<file path="src/rtl/cp0_ctrl.sv">
// -----------------------------------------------------------------------------
// cp0_ctrl -- MIPS-style coprocessor 0: SR, Cause, EPC and PRId, plus the
// exception / interrupt request logic that redirects the pipeline.
//
// Ports
//   clk        : single clock, all state updates on the rising edge
//   reset      : synchronous, active-high reset
//   A1         : mfc0 read register number
//   A2         : mtc0 write register number
//   DIn        : mtc0 write data
//   we         : mtc0 write enable (M stage)
//   VPC        : PC of the M-stage instruction (the victim)
//   BDIn       : victim sits in a branch delay slot
//   ExcCodeIn  : synchronous exception code from the M stage, 0 = none
//   HWInt      : hardware interrupt lines, level-sensitive
//   EXLClr     : eret in the M stage
//   DOut       : mfc0 read data, combinational from A1
//   EPCOut     : current EPC, to the next-PC logic
//   Req        : exception/interrupt request; next-PC forces the handler
//                address and the pipeline flushes
// -----------------------------------------------------------------------------
module cp0_ctrl (
    input  logic        clk,
    input  logic        reset,
    input  logic [4:0]  A1,
    input  logic [4:0]  A2,
    input  logic [31:0] DIn,
    input  logic        we,
    input  logic [31:0] VPC,
    input  logic        BDIn,
    input  logic [4:0]  ExcCodeIn,
    input  logic [5:0]  HWInt,
    input  logic        EXLClr,
    output logic [31:0] DOut,
    output logic [31:0] EPCOut,
    output logic        Req
);

    localparam logic [4:0]  REG_SR    = 5'd12;
    localparam logic [4:0]  REG_CAUSE = 5'd13;
    localparam logic [4:0]  REG_EPC   = 5'd14;
    localparam logic [4:0]  REG_PRID  = 5'd15;
    localparam logic [31:0] PRID_VAL  = 32'h2021_0B0B;

    // Architectural state: only the implemented fields are stored.
    logic [5:0]  sr_im;
    logic        sr_exl;
    logic        sr_ie;
    logic        cause_bd;
    logic [5:0]  cause_ip;
    logic [4:0]  cause_exc;
    logic [31:0] epc;

    // Next-state values.
    logic [5:0]  sr_im_nxt;
    logic        sr_exl_nxt;
    logic        sr_ie_nxt;
    logic        cause_bd_nxt;
    logic [4:0]  cause_exc_nxt;
    logic [31:0] epc_nxt;

    logic        int_req;
    logic        exc_req;
    logic [31:0] epc_victim;
    logic [31:0] sr_word;
    logic [31:0] cause_word;

    // -------------------------------------------------------------------------
    // Request logic. Everything is combinational so the flush happens in the
    // same cycle the victim is in M. EXL=1 masks both sources (no nesting).
    // -------------------------------------------------------------------------
    always_comb begin
        int_req = (|(HWInt & sr_im)) & sr_ie & ~sr_exl;
        exc_req = (ExcCodeIn != 5'd0) & ~sr_exl;
        Req     = int_req | exc_req;
    end

    // Restart address of the victim: a delay-slot victim restarts at its
    // branch. The subtraction wraps modulo 2^32 and the word-align mask is
    // applied after it, so VPC=0 in a delay slot yields 0xFFFF_FFFC.
    always_comb begin
        epc_victim = (BDIn ? (VPC - 32'd4) : VPC) & 32'hFFFF_FFFC;
    end

    // -------------------------------------------------------------------------
    // Next-state logic. Priority for every field: Req > EXLClr > mtc0.
    // A Req cancels the victim's own mtc0, so the write is dropped entirely.
    // -------------------------------------------------------------------------
    always_comb begin
        // NOTE: every output of this block is given a default first, so no
        // path leaves a variable unassigned and no latch is inferred.
        sr_im_nxt     = sr_im;
        sr_exl_nxt    = sr_exl;
        sr_ie_nxt     = sr_ie;
        cause_bd_nxt  = cause_bd;
        cause_exc_nxt = cause_exc;
        epc_nxt       = epc;

        if (Req) begin
            sr_exl_nxt    = 1'b1;
            cause_bd_nxt  = BDIn;
            // Interrupts win over a simultaneous synchronous exception; the
            // exception re-occurs when the victim is re-executed.
            cause_exc_nxt = int_req ? 5'd0 : ExcCodeIn;
            epc_nxt       = epc_victim;
        end else begin
            if (we) begin
                case (A2)
                    REG_SR: begin
                        sr_im_nxt  = DIn[15:10];
                        sr_exl_nxt = DIn[1];
                        sr_ie_nxt  = DIn[0];
                    end
                    REG_EPC:  epc_nxt = DIn;
                    default: ;  // Cause, PRId and unimplemented numbers ignore mtc0
                endcase
            end
            // eret overrides an EXL value written by a concurrent mtc0,
            // while the IM/IE part of that write still lands.
            if (EXLClr) begin
                sr_exl_nxt = 1'b0;
            end
        end
    end

    // -------------------------------------------------------------------------
    // State register. Reset overrides Req, EXLClr and mtc0 in the same cycle.
    // -------------------------------------------------------------------------
    always_ff @(posedge clk) begin
        // NOTE: sequential state uses non-blocking assignments so all
        // registers see pre-edge values, independent of statement order.
        if (reset) begin
            sr_im     <= 6'd0;
            sr_exl    <= 1'b0;
            sr_ie     <= 1'b0;
            cause_bd  <= 1'b0;
            cause_ip  <= 6'd0;
            cause_exc <= 5'd0;
            epc       <= 32'd0;
        end else begin
            sr_im     <= sr_im_nxt;
            sr_exl    <= sr_exl_nxt;
            sr_ie     <= sr_ie_nxt;
            cause_bd  <= cause_bd_nxt;
            // IP mirrors the raw lines every cycle, regardless of masks/EXL.
            cause_ip  <= HWInt;
            cause_exc <= cause_exc_nxt;
            epc       <= epc_nxt;
        end
    end

    // -------------------------------------------------------------------------
    // Read side. DOut shows pre-edge state only; there is no bypass from a
    // concurrent mtc0 because the pipeline stalls around CP0 hazards.
    // -------------------------------------------------------------------------
    always_comb begin
        sr_word    = {16'd0, sr_im, 8'd0, sr_exl, sr_ie};
        cause_word = {cause_bd, 15'd0, cause_ip, 3'd0, cause_exc, 2'd0};

        case (A1)
            REG_SR:    DOut = sr_word;
            REG_CAUSE: DOut = cause_word;
            REG_EPC:   DOut = epc;
            REG_PRID:  DOut = PRID_VAL;
            default:   DOut = 32'd0;
        endcase

        EPCOut = epc;
    end

endmodule

</file>
<file path="config.mk">
export PLATFORM = asap7
export DESIGN_NAME = cp0_ctrl
export DESIGN_NICKNAME = d
export VERILOG_FILES = /design/src/rtl/cp0_ctrl.sv
export SDC_FILE = /design/constraint.sdc
export NUM_CORES = 1
export LEC_CHECK = 0
export ABC_AREA = 1
export BUFFER_PORTS_ARGS = -buffer_cell BUFx4_ASAP7_75t_R
export CAP_MARGIN = 0
export CORE_MARGIN = 0.5
export CORE_UTILIZATION = 40
export CORNER = WC
export CTS_BUF_LIST = BUFx8_ASAP7_75t_R
export DETAILED_ROUTE_END_ITERATION = 10
export GPL_ROUTABILITY_DRIVEN = 0
export HOLD_SLACK_MARGIN = 3.0
export PLACE_DENSITY = 0.68
export SYNTH_ARGS = -nofsm -noshare
export SYNTH_HDL_FRONTEND = slang
export SYNTH_SLANG_ARGS = --single-unit
</file>
<file path="constraint.sdc">
# times in ps, capacitances in fF
create_clock -name clk -period 420 [get_ports clk]
set_input_delay 21 -clock clk [delete_from_list [all_inputs] [get_ports clk]]
set_output_delay 21 -clock clk [all_outputs]
set_load 2 [all_outputs]
</file>
After elaboration in Yosys (flattened, before gate mapping)
Index checks and enable logic that the tools add are counted.
Widths: inputs -> output; s select.
{"block": "word_totals", "ff_bits": 52, "out_inout_bits": 65, "elab_cells": 43, "in_bits": 90}
{"block": "op_classes", "reduce_logical": 11, "mux": 10, "eq_ne": 6, "n_bitwise": 7, "n_addsub": 1}
{"operator": "$mux 32", "count": 4}
{"operator": "$pmux 32 s4", "count": 1}
{"operator": "$sub 32x3->32 const B", "count": 1}
{"operator": "$eq 5x4->1 const B", "count": 6}
{"operator": "$and 6x6->6", "count": 1}
{"operator": "$reduce_and 2->1", "count": 3}
{"operator": "$reduce_bool 3->1", "count": 2}
{"operator": "$reduce_or 6->1", "count": 1}
{"operator": "$mux 5", "count": 1}
{"operator": "$reduce_bool 5->1", "count": 1}
{"operator": "$mux 1", "count": 4}
{"operator": "$reduce_bool 2->1", "count": 2}
{"operator": "$and 1x1->1", "count": 3}
{"operator": "$reduce_and 3->1", "count": 1}
{"operator": "$not 1->1", "count": 2}
{"operator": "$reduce_or 2->1", "count": 1}
{"operator": "$or 1x1->1", "count": 1}

Longest topological paths before layout
Gate-level depths: netlist of run 1.
{"block": "logic_depth", "word_depth": 7, "depth_mapped": 10, "mapped_depth_nobuf": 9}

Worst setup path after synthesis of run 1
OpenSTA, ideal clock, no wires.
{"block": "synth_timing", "path_type": "register to register", "startpoint": "reg sr_im[3]", "endpoint": "reg epc[15], in the netlist EPCOut[15]", "setup_time_ps": 28.2, "required_time_ps": 391.8, "arrival_time_ps": 380.4, "path_buffers": 2, "path_stages_with_launch": 10, "setup_slack_ps": 11.3, "period_less_slack_ps": 408.7, "cell_sequence": "DFFHQNx1 INVx1 AOI22x1 NAND2x1 NOR2x1 OAI21x1 BUFx6f BUFx12f OA21x2 OA21x2"}
{"block": "synth_via", "elab_chain_cells": 7, "word_cells_on_any_way": 9, "cone_classes": "mux (1); bitwise (4); reduce/logical (4)"}
{"item": "start: declaration", "line_no": "46", "source": "logic [5:0] sr_im;"}
{"item": "start signal: assignment", "line_no": "141", "source": "sr_im <= sr_im_nxt;"}
{"item": "$and 6x6->6 *", "line_no": "73", "source": "int_req = (|(HWInt & sr_im)) & sr_ie & ~sr_exl;"}
{"item": "$reduce_or 6->1 *", "line_no": "73"}
{"item": "$and 1x1->1 * (2 in a row)", "line_no": "73"}
{"item": "$or 1x1->1 *", "line_no": "75", "source": "Req = int_req | exc_req;"}
{"item": "$reduce_bool 2->1 (no source line)"}
{"item": "$reduce_and 2->1 (no source line)"}
{"item": "end signal: assignment", "line_no": "148", "source": "epc <= epc_nxt;"}
{"item": "end: declaration", "line_no": "52", "source": "logic [31:0] epc;"}
Every way passes the cells marked *; elsewhere a longest branch is shown, timed or not.
A chain may end at the register's enable or synchronous reset.

Worst setup path in the final report of run 1
{"block": "layout_timing", "startpoint": "reg sr_im[4]", "endpoint": "reg epc[17], in the netlist EPCOut[17]"}
The elaborated chain is that of the path after synthesis.

==> flow_summary.toml, run 1 <==
[outcome]
run_status = "finished, final reports clean"

[worst_setup_path]
cp-end-kind = "flip-flop"
stage_delay_of_the_slowest_cell_on_the_critical_path_ps = 88
worst-path-buf-inv = 4
cp-startpoint = "sr_im[4]"
rr_startpoint = "sr_im[4]"
critPathMaxFanout = 7
cp_startpoint_kind = "flip-flop"
worst-endpoint-required_ps = 485
criticalPathCategory = "flip-flop to flip-flop"
worst_path_max_delay_cell = "DFFHQNx1"
arrival_ps = 466
path_cells = "INVx2 > AOI22x1 > NAND2x1 > NOR2x1 > OAI21x1 > BUFx6f > INVx4 > BUFx3 > AND2x2 > OA21x2"
critPathTopFamily = "buffers and inverters"

[global_routing]
vias_in_the_first_global_route = 5111
maximum_number_of_pins_on_one_net_before_global_route_repair = 27
global_route_usage_sum_pct = 10.78
grt_overflow_total = 0
wire_length_of_the_first_global_routing_pass_mm = 2.430

[placed_design]
place.detailed.instances = 776
numPortBuffers = 152
dp_hpwl_mm = 1.244
detailed_place.area_um2 = 76.69

[logic_synthesis]
post_synth_design_cell_area_um2 = 59.44
dominant_synthesized_flop_cell = "DFFHQNx1"
yosys.area.top_type_share_pct = 25.51
postSynthCellCount = 539
synthesis.yosys.warnings = 1
synth.top_cells.by_area = "DFFHQNx1, NAND2x1, AO21x1"
synth_fp_nets = 629
asyncSetResetFlopFracSynth_pct = 0
yosysUniqueCellTypes = 32
largest_area_contributor_in_the_netlist = "DFFHQNx1"
synth.ff_latch_count = 52
syn-mean-instance-area_um2 = 0.1103
synth_sequential_area_ratio_pct = 25.51

[layout]
finalCoreUtilization_pct = 54.81
antenna_cells_inserted = 0
finish.cell_count_without_fillers = 818
layout-area-overhead-vs-synth_pct = 36.13
seqCellArea_um2 = 15.16
most_frequent_cells_in_the_layout = "BUFx4, INVx1, NAND2x1"
multi_input_comb_area_um2 = 37.49
layout.cells.most_common = "BUFx4"
fin_area_um2 = 80.92
final_layout_size_suffix_gt1_share_pct = 41.90
nets = 817
num-fill-cells = 826

[sta]
hold_viol_final = 0
maxSlewHeadroom_pct = 27.65
clock_skew_ps = 3.833
fin_crit_sh_pct = 95.36
finalWorstPathRequiredPeriod_ps = 400.5
max_slew.worst_pin.slew_ps = 231.5
final-setup-viol-count = 0
grt_setup_unrepaired = "true"
max_freq_mhz = 2497
number_of_pins_exceeding_their_max_slew_limit_in_the_final_report = 0

[pwr]
p_sw_uw = 95.03
cellInternalPower_uw = 225.0
switching_share_pct = 29.59
power_frac_clock_pct = 23.2
power.share.combinational_pct = 36.6
total_power_of_the_final_layout_uw = 321.1
ir_worst_vdd_mv = 1.751
leakage_uw = 1.091
seq_power_share_pct = 40.2
power-per-cell-area_nw_per_um2 = 3968

[floorplanning]
core_region_area_um2 = 147.6
fp.dieArea_um2 = 174.0
boundaryPins = 155
fp.dieH_um = 13.19
initial_core_util_pct = 40.27
die-width_um = 13.19
fp-row-count = 45

[hold_path]
hp-start = "EXLClr"
worst_hold_path_type = "input port to flip-flop"

[drt]
num_vias = 5231
residual_drc = 0
drt-wirelength-per-cell_um = 1.888
first_iter_violations = 58
via_per_inst = 6.395
drt.antenna.violating_nets = 0
detailedRoute.firstPassIterationCount = 5
routed_wl_mm = 1.544

[clocking]
cts_tree = "built"
clkSlewWorstSetupHoldPaths_ps = 27
clock_latency_ps = 69
numCtsBuffers = 5
clock_h_tree_levels = 2
clock_sink_count = 52
clockBufferDepth = 2
clk_root_buffer_cell = "BUFx8"

[job]
number_of_max_cap_violations = 0
[cells in the mapped netlist (all sizes together) (2+ instances only)]
library cell / instances
AND2: 22
AND3: 41
AND4: 2
AO21: 49
AO32: 5
AOI21: 29
AOI211: 2
AOI22: 2
BUF: 28
DFFHQN: 52
INV: 92
NAND2: 63
NAND3: 4
NOR2: 49
NOR3: 7
OA21: 39
OAI21: 22
OAI22: 5
OR2: 4
OR3: 4
XNOR2: 4
XOR2: 11
[power by group through the flow]
stage | Combinational (uW) | Clock, uW | Sequential (uW)
2_1_floorplan | 68.9 | 0 | 132
3_3_place_gp | 107 | 0 | 133
3_5_place_dp | 108 | 0 | 133
4_1_cts | 114 | 75.4 | 129
5_1_grt | 123 | 79.0 | 129
6_report | 118 | 74.6 | 129
[flip-flops by register name, indices dropped and copies added, names as in the netlist]
name       flops
sr_im          6
cause_exc      5
cause_bd       1
sr_ie          1
sr_exl         1
cause_ip       6
EPCOut        32
[timing repair]
item	in CTS	in global routing
setup buffers	8	11
hold buffers	13	0
cloned	1	2
hold endpoints to repair	13	0
pin swaps	1	3
resized for setup	6	8
setup endpoints to repair	19	26
[final timing paths]
path / end / slack, ps / depth (start not counted)
hold reg to reg: sr_ie / 88 / 1
hold / removal: sr_exl / 4 / 3
setup / recovery: EPCOut[17] / 19 / 10
setup reg to reg: EPCOut[17] / 19 / 10
[cells by family after synthesis]
family                 share of synthesized area, %
AND/OR/NAND/NOR                               30.86
AO/OA/AOI/OAI                                 28.01
buffers and inverters                         11.58
flip-flops                                    25.51
XOR/XNOR                                      4.047
[metal layers]
layer  routed length (um)  part of all wire, %  global-route usage [%]
M5                     72                  4.7                   3.548
M6                      0                    0                       0
M2                    604                   39                   24.48
M3                    749                   49                   21.72
M7                      0                    0                       0
M4                    118                  7.6                   2.516
[worst reg2reg max path: cells and delay by family (launching register included)]
kind / cells / stage delay, ps
AOI/OAI and AO/OA: 3 / 95
buffers and inverters: 4 / 123
DFF: 1 / 88
and+or+nand+nor: 3 / 90
[through the flow]
stage	hold slack, ps	setup TNS (ps)	setup WS [ps]
6_report	4.050	0	19.49
5_1_grt	6.667	-2.129	-1.299
4_1_cts	3.612	-3.728	-2.494
3_5_place_dp	56.57	-109.1	-10.37
3_3_place_gp	55.51	-13.56	-2.776
2_1_floorplan	31.95	0	11.34
[final cells by class]
type / instances / share of cell area (%)
clock inverter: 2 / 0.1081
timing repair buffer: 208 / 25.17
tap: 90 / 3.243
inverter: 92 / 5.117
clock buffer: 6 / 1.297
sequential: 52 / 18.74
multi-input combinational: 368 / 46.32
No activity file was read; power rests on OpenSTA's default activity.
==> run 2: changes to the inputs <==
CORE_MARGIN = 1.2   (was 0.5)
CTS_BUF_LIST = BUFx4_ASAP7_75t_R BUFx8_ASAP7_75t_R   (was BUFx8_ASAP7_75t_R)
==> run 2 against run 1 <==
- via count is 4.6% higher
- global-route usage is 1.4 points lower
- critical path depth stayed put
- sequential cell count stayed put
- combinational power is 3% higher
- power is 3.3% lower
==> flow_summary.toml, run 2 (synthesized netlist as in run 1, its figures left out) <==
[outcome]
run_status = "finished, final reports clean"

[sta]
max_slew.worst_pin.slew_ps = 231.7
post-route-worst-setup-slack_ps = 6.899
fin_hold_ws_ps = 3.719
hold_viol_final = 0
grt_setup_unrepaired = "true"
maxSlewHeadroom_pct = 27.59
clock_skew_ps = 5.706
max_freq_mhz = 2421
number_of_pins_exceeding_their_max_slew_limit_in_the_final_report = 0
fin_crit_sh_pct = 98.36
finalWorstPathRequiredPeriod_ps = 413.1
final-setup-viol-count = 0

[worst_setup_path]
criticalPathCategory = "flip-flop to flip-flop"
r2r_end = "EPCOut[24]"
arrival_ps = 474
critical_path.endpoint = "EPCOut[24]"
cp_startpoint_kind = "flip-flop"
worst-endpoint-required_ps = 481
worst_r2r_path_depth = 10
critPathMaxFanout = 9
worst_path_max_delay_cell = "DFFHQNx1"
cp-startpoint = "sr_im[2]"
critical_path.most_common_cell = "OAI21x1"
cp-end-kind = "flip-flop"
path_cells = "INVx1 > AOI22x1 > NAND2x1 > NOR2x1 > OAI21x1 > BUFx10 > BUFx4f > AO21x1 > OAI21x1 > AOI21x1"
rrSetupSlack_ps = 7
rr_startpoint = "sr_im[2]"
stage_delay_of_the_slowest_cell_on_the_critical_path_ps = 88

[placed_design]
dp_hpwl_mm = 1.349
dpl_worst_slack_ps = -12.20
numPortBuffers = 152

[drt]
drt.antenna.violating_nets = 0
residual_drc = 0
drt-wirelength-per-cell_um = 1.964
num_vias = 5474
via_per_inst = 6.417
detailedRoute.firstPassIterationCount = 3
routed_wl_mm = 1.675
first_iter_violations = 99

[floorplanning]
die-width_um = 14.59
fp-row-count = 44
fp.dieArea_um2 = 212.9
initial_core_util_pct = 41.37
core_region_area_um2 = 143.7
boundaryPins = 155
fp.dieH_um = 14.59

[clocking]
clock_h_tree_levels = 2
clock_sink_count = 52
clkSlewWorstSetupHoldPaths_ps = 43
cts_tree = "built"
clockBufferDepth = 2
numCtsBuffers = 5
clk_root_buffer_cell = "BUFx4"
clock_latency_ps = 85

[pwr]
power-per-cell-area_nw_per_um2 = 3728
leakage_uw = 1.122
ir_worst_vdd_mv = 1.548

[hold_path]
worst_hold_path_type = "input port to flip-flop"
hp-start = "DIn[3]"

[global_routing]
grt_overflow_total = 0
wire_length_of_the_first_global_routing_pass_mm = 2.552
global_route_usage_sum_pct = 9.387
maximum_number_of_pins_on_one_net_before_global_route_repair = 26
vias_in_the_first_global_route = 5231

[layout]
antenna_cells_inserted = 0
largest_register_ffs = 32
final_layout_size_suffix_gt1_share_pct = 44.84
most_frequent_cells_in_the_layout = "BUFx4, INVx1, BUFx2"
layout-area-overhead-vs-synth_pct = 40.13
layout.cells.most_common = "BUFx4"
nets = 854

[job]
number_of_max_cap_violations = 0
==> run 2: changes by cell type in the layout (fill, tap and decap cells not counted), moves of 2 or more <==
cell	change
BUFx6f	-2
BUFx4f	+2
BUFx4	+4
BUFx2	+43
BUFx8	-5
BUFx3	-6
==> run 2: worst min-delay path by stage <==
| stage | to | cells past startpoint | slack (ps) |
|---|---|---|---|
| floorplan | cause_ip[0] | 1 | 32 |
| detailed placement | EPCOut[12] | 2 | 67 |
| global route | EPCOut[3] | 4 | 4 |
| finish | EPCOut[3] | 4 | 4 |
| CTS | EPCOut[14] | 3 | 3 |
| global placement | EPCOut[10] | 2 | 67 |
==> run 2: through the flow <==
step / cells / area, um2 / utilization, % / power (uW) / TNS [ps]
after CTS: 837 / 81.72 / 56.87 / 307.1 / 0
after global placement: 777 / 76.94 / 53.54 / 240.7 / 0
final: 853 / 83.30 / 57.96 / 310.5 / 0
after detailed placement: 777 / 76.94 / 53.54 / 241.6 / -69.14
after floorplan: 539 / 59.44 / - / 201.1 / 0
after global routing: 853 / 83.30 / 57.96 / 320.0 / -43.41
==> run 2: worst max-delay path, delay by kind of cell (launching register included) <==
family | cells | cell delay [ps]
AND/OR/NAND/NOR | 2 | 51
AO/OA/AOI/OAI | 5 | 134
buffers and inverters | 3 | 111
flip-flops | 1 | 88
==> run 2: metal layers <==
metal | routed length (um) | global-route usage [%]
M4 | 155 | 2.384
M6 | 0 | 0
M7 | 0 | 0
M3 | 790 | 18.72
M2 | 619 | 20.47
M5 | 110 | 4.100
==> run 2: power breakdown <==
part / switching (uW) / total, uW / internal, uW
Clock: 36.8 / 61.0 / 24.2
Combinational: 57.5 / 122 / 63.2
Sequential: 3.04 / 128 / 125
==> run 2: area by class of cell <==
type | instances | area, um2
fillers | 821 | 60.40
well taps | 88 | 2.566
flip-flops and latches | 52 | 15.16
inverters | 92 | 4.141
clock inverters | 2 | 0.1166
multi-input cells | 368 | 37.54
repair buffers | 245 | 23.08
clock buffers | 6 | 0.6853
==> run 2: timing repair <==
action,4_1_cts,5_1_grt
pin swaps,1,2
gates resized for setup,3,13
setup buffers,6,10
hold buffers,45,6
cloned,1,1
setup endpoints to repair,27,21
endpoints found under the hold margin,38,6
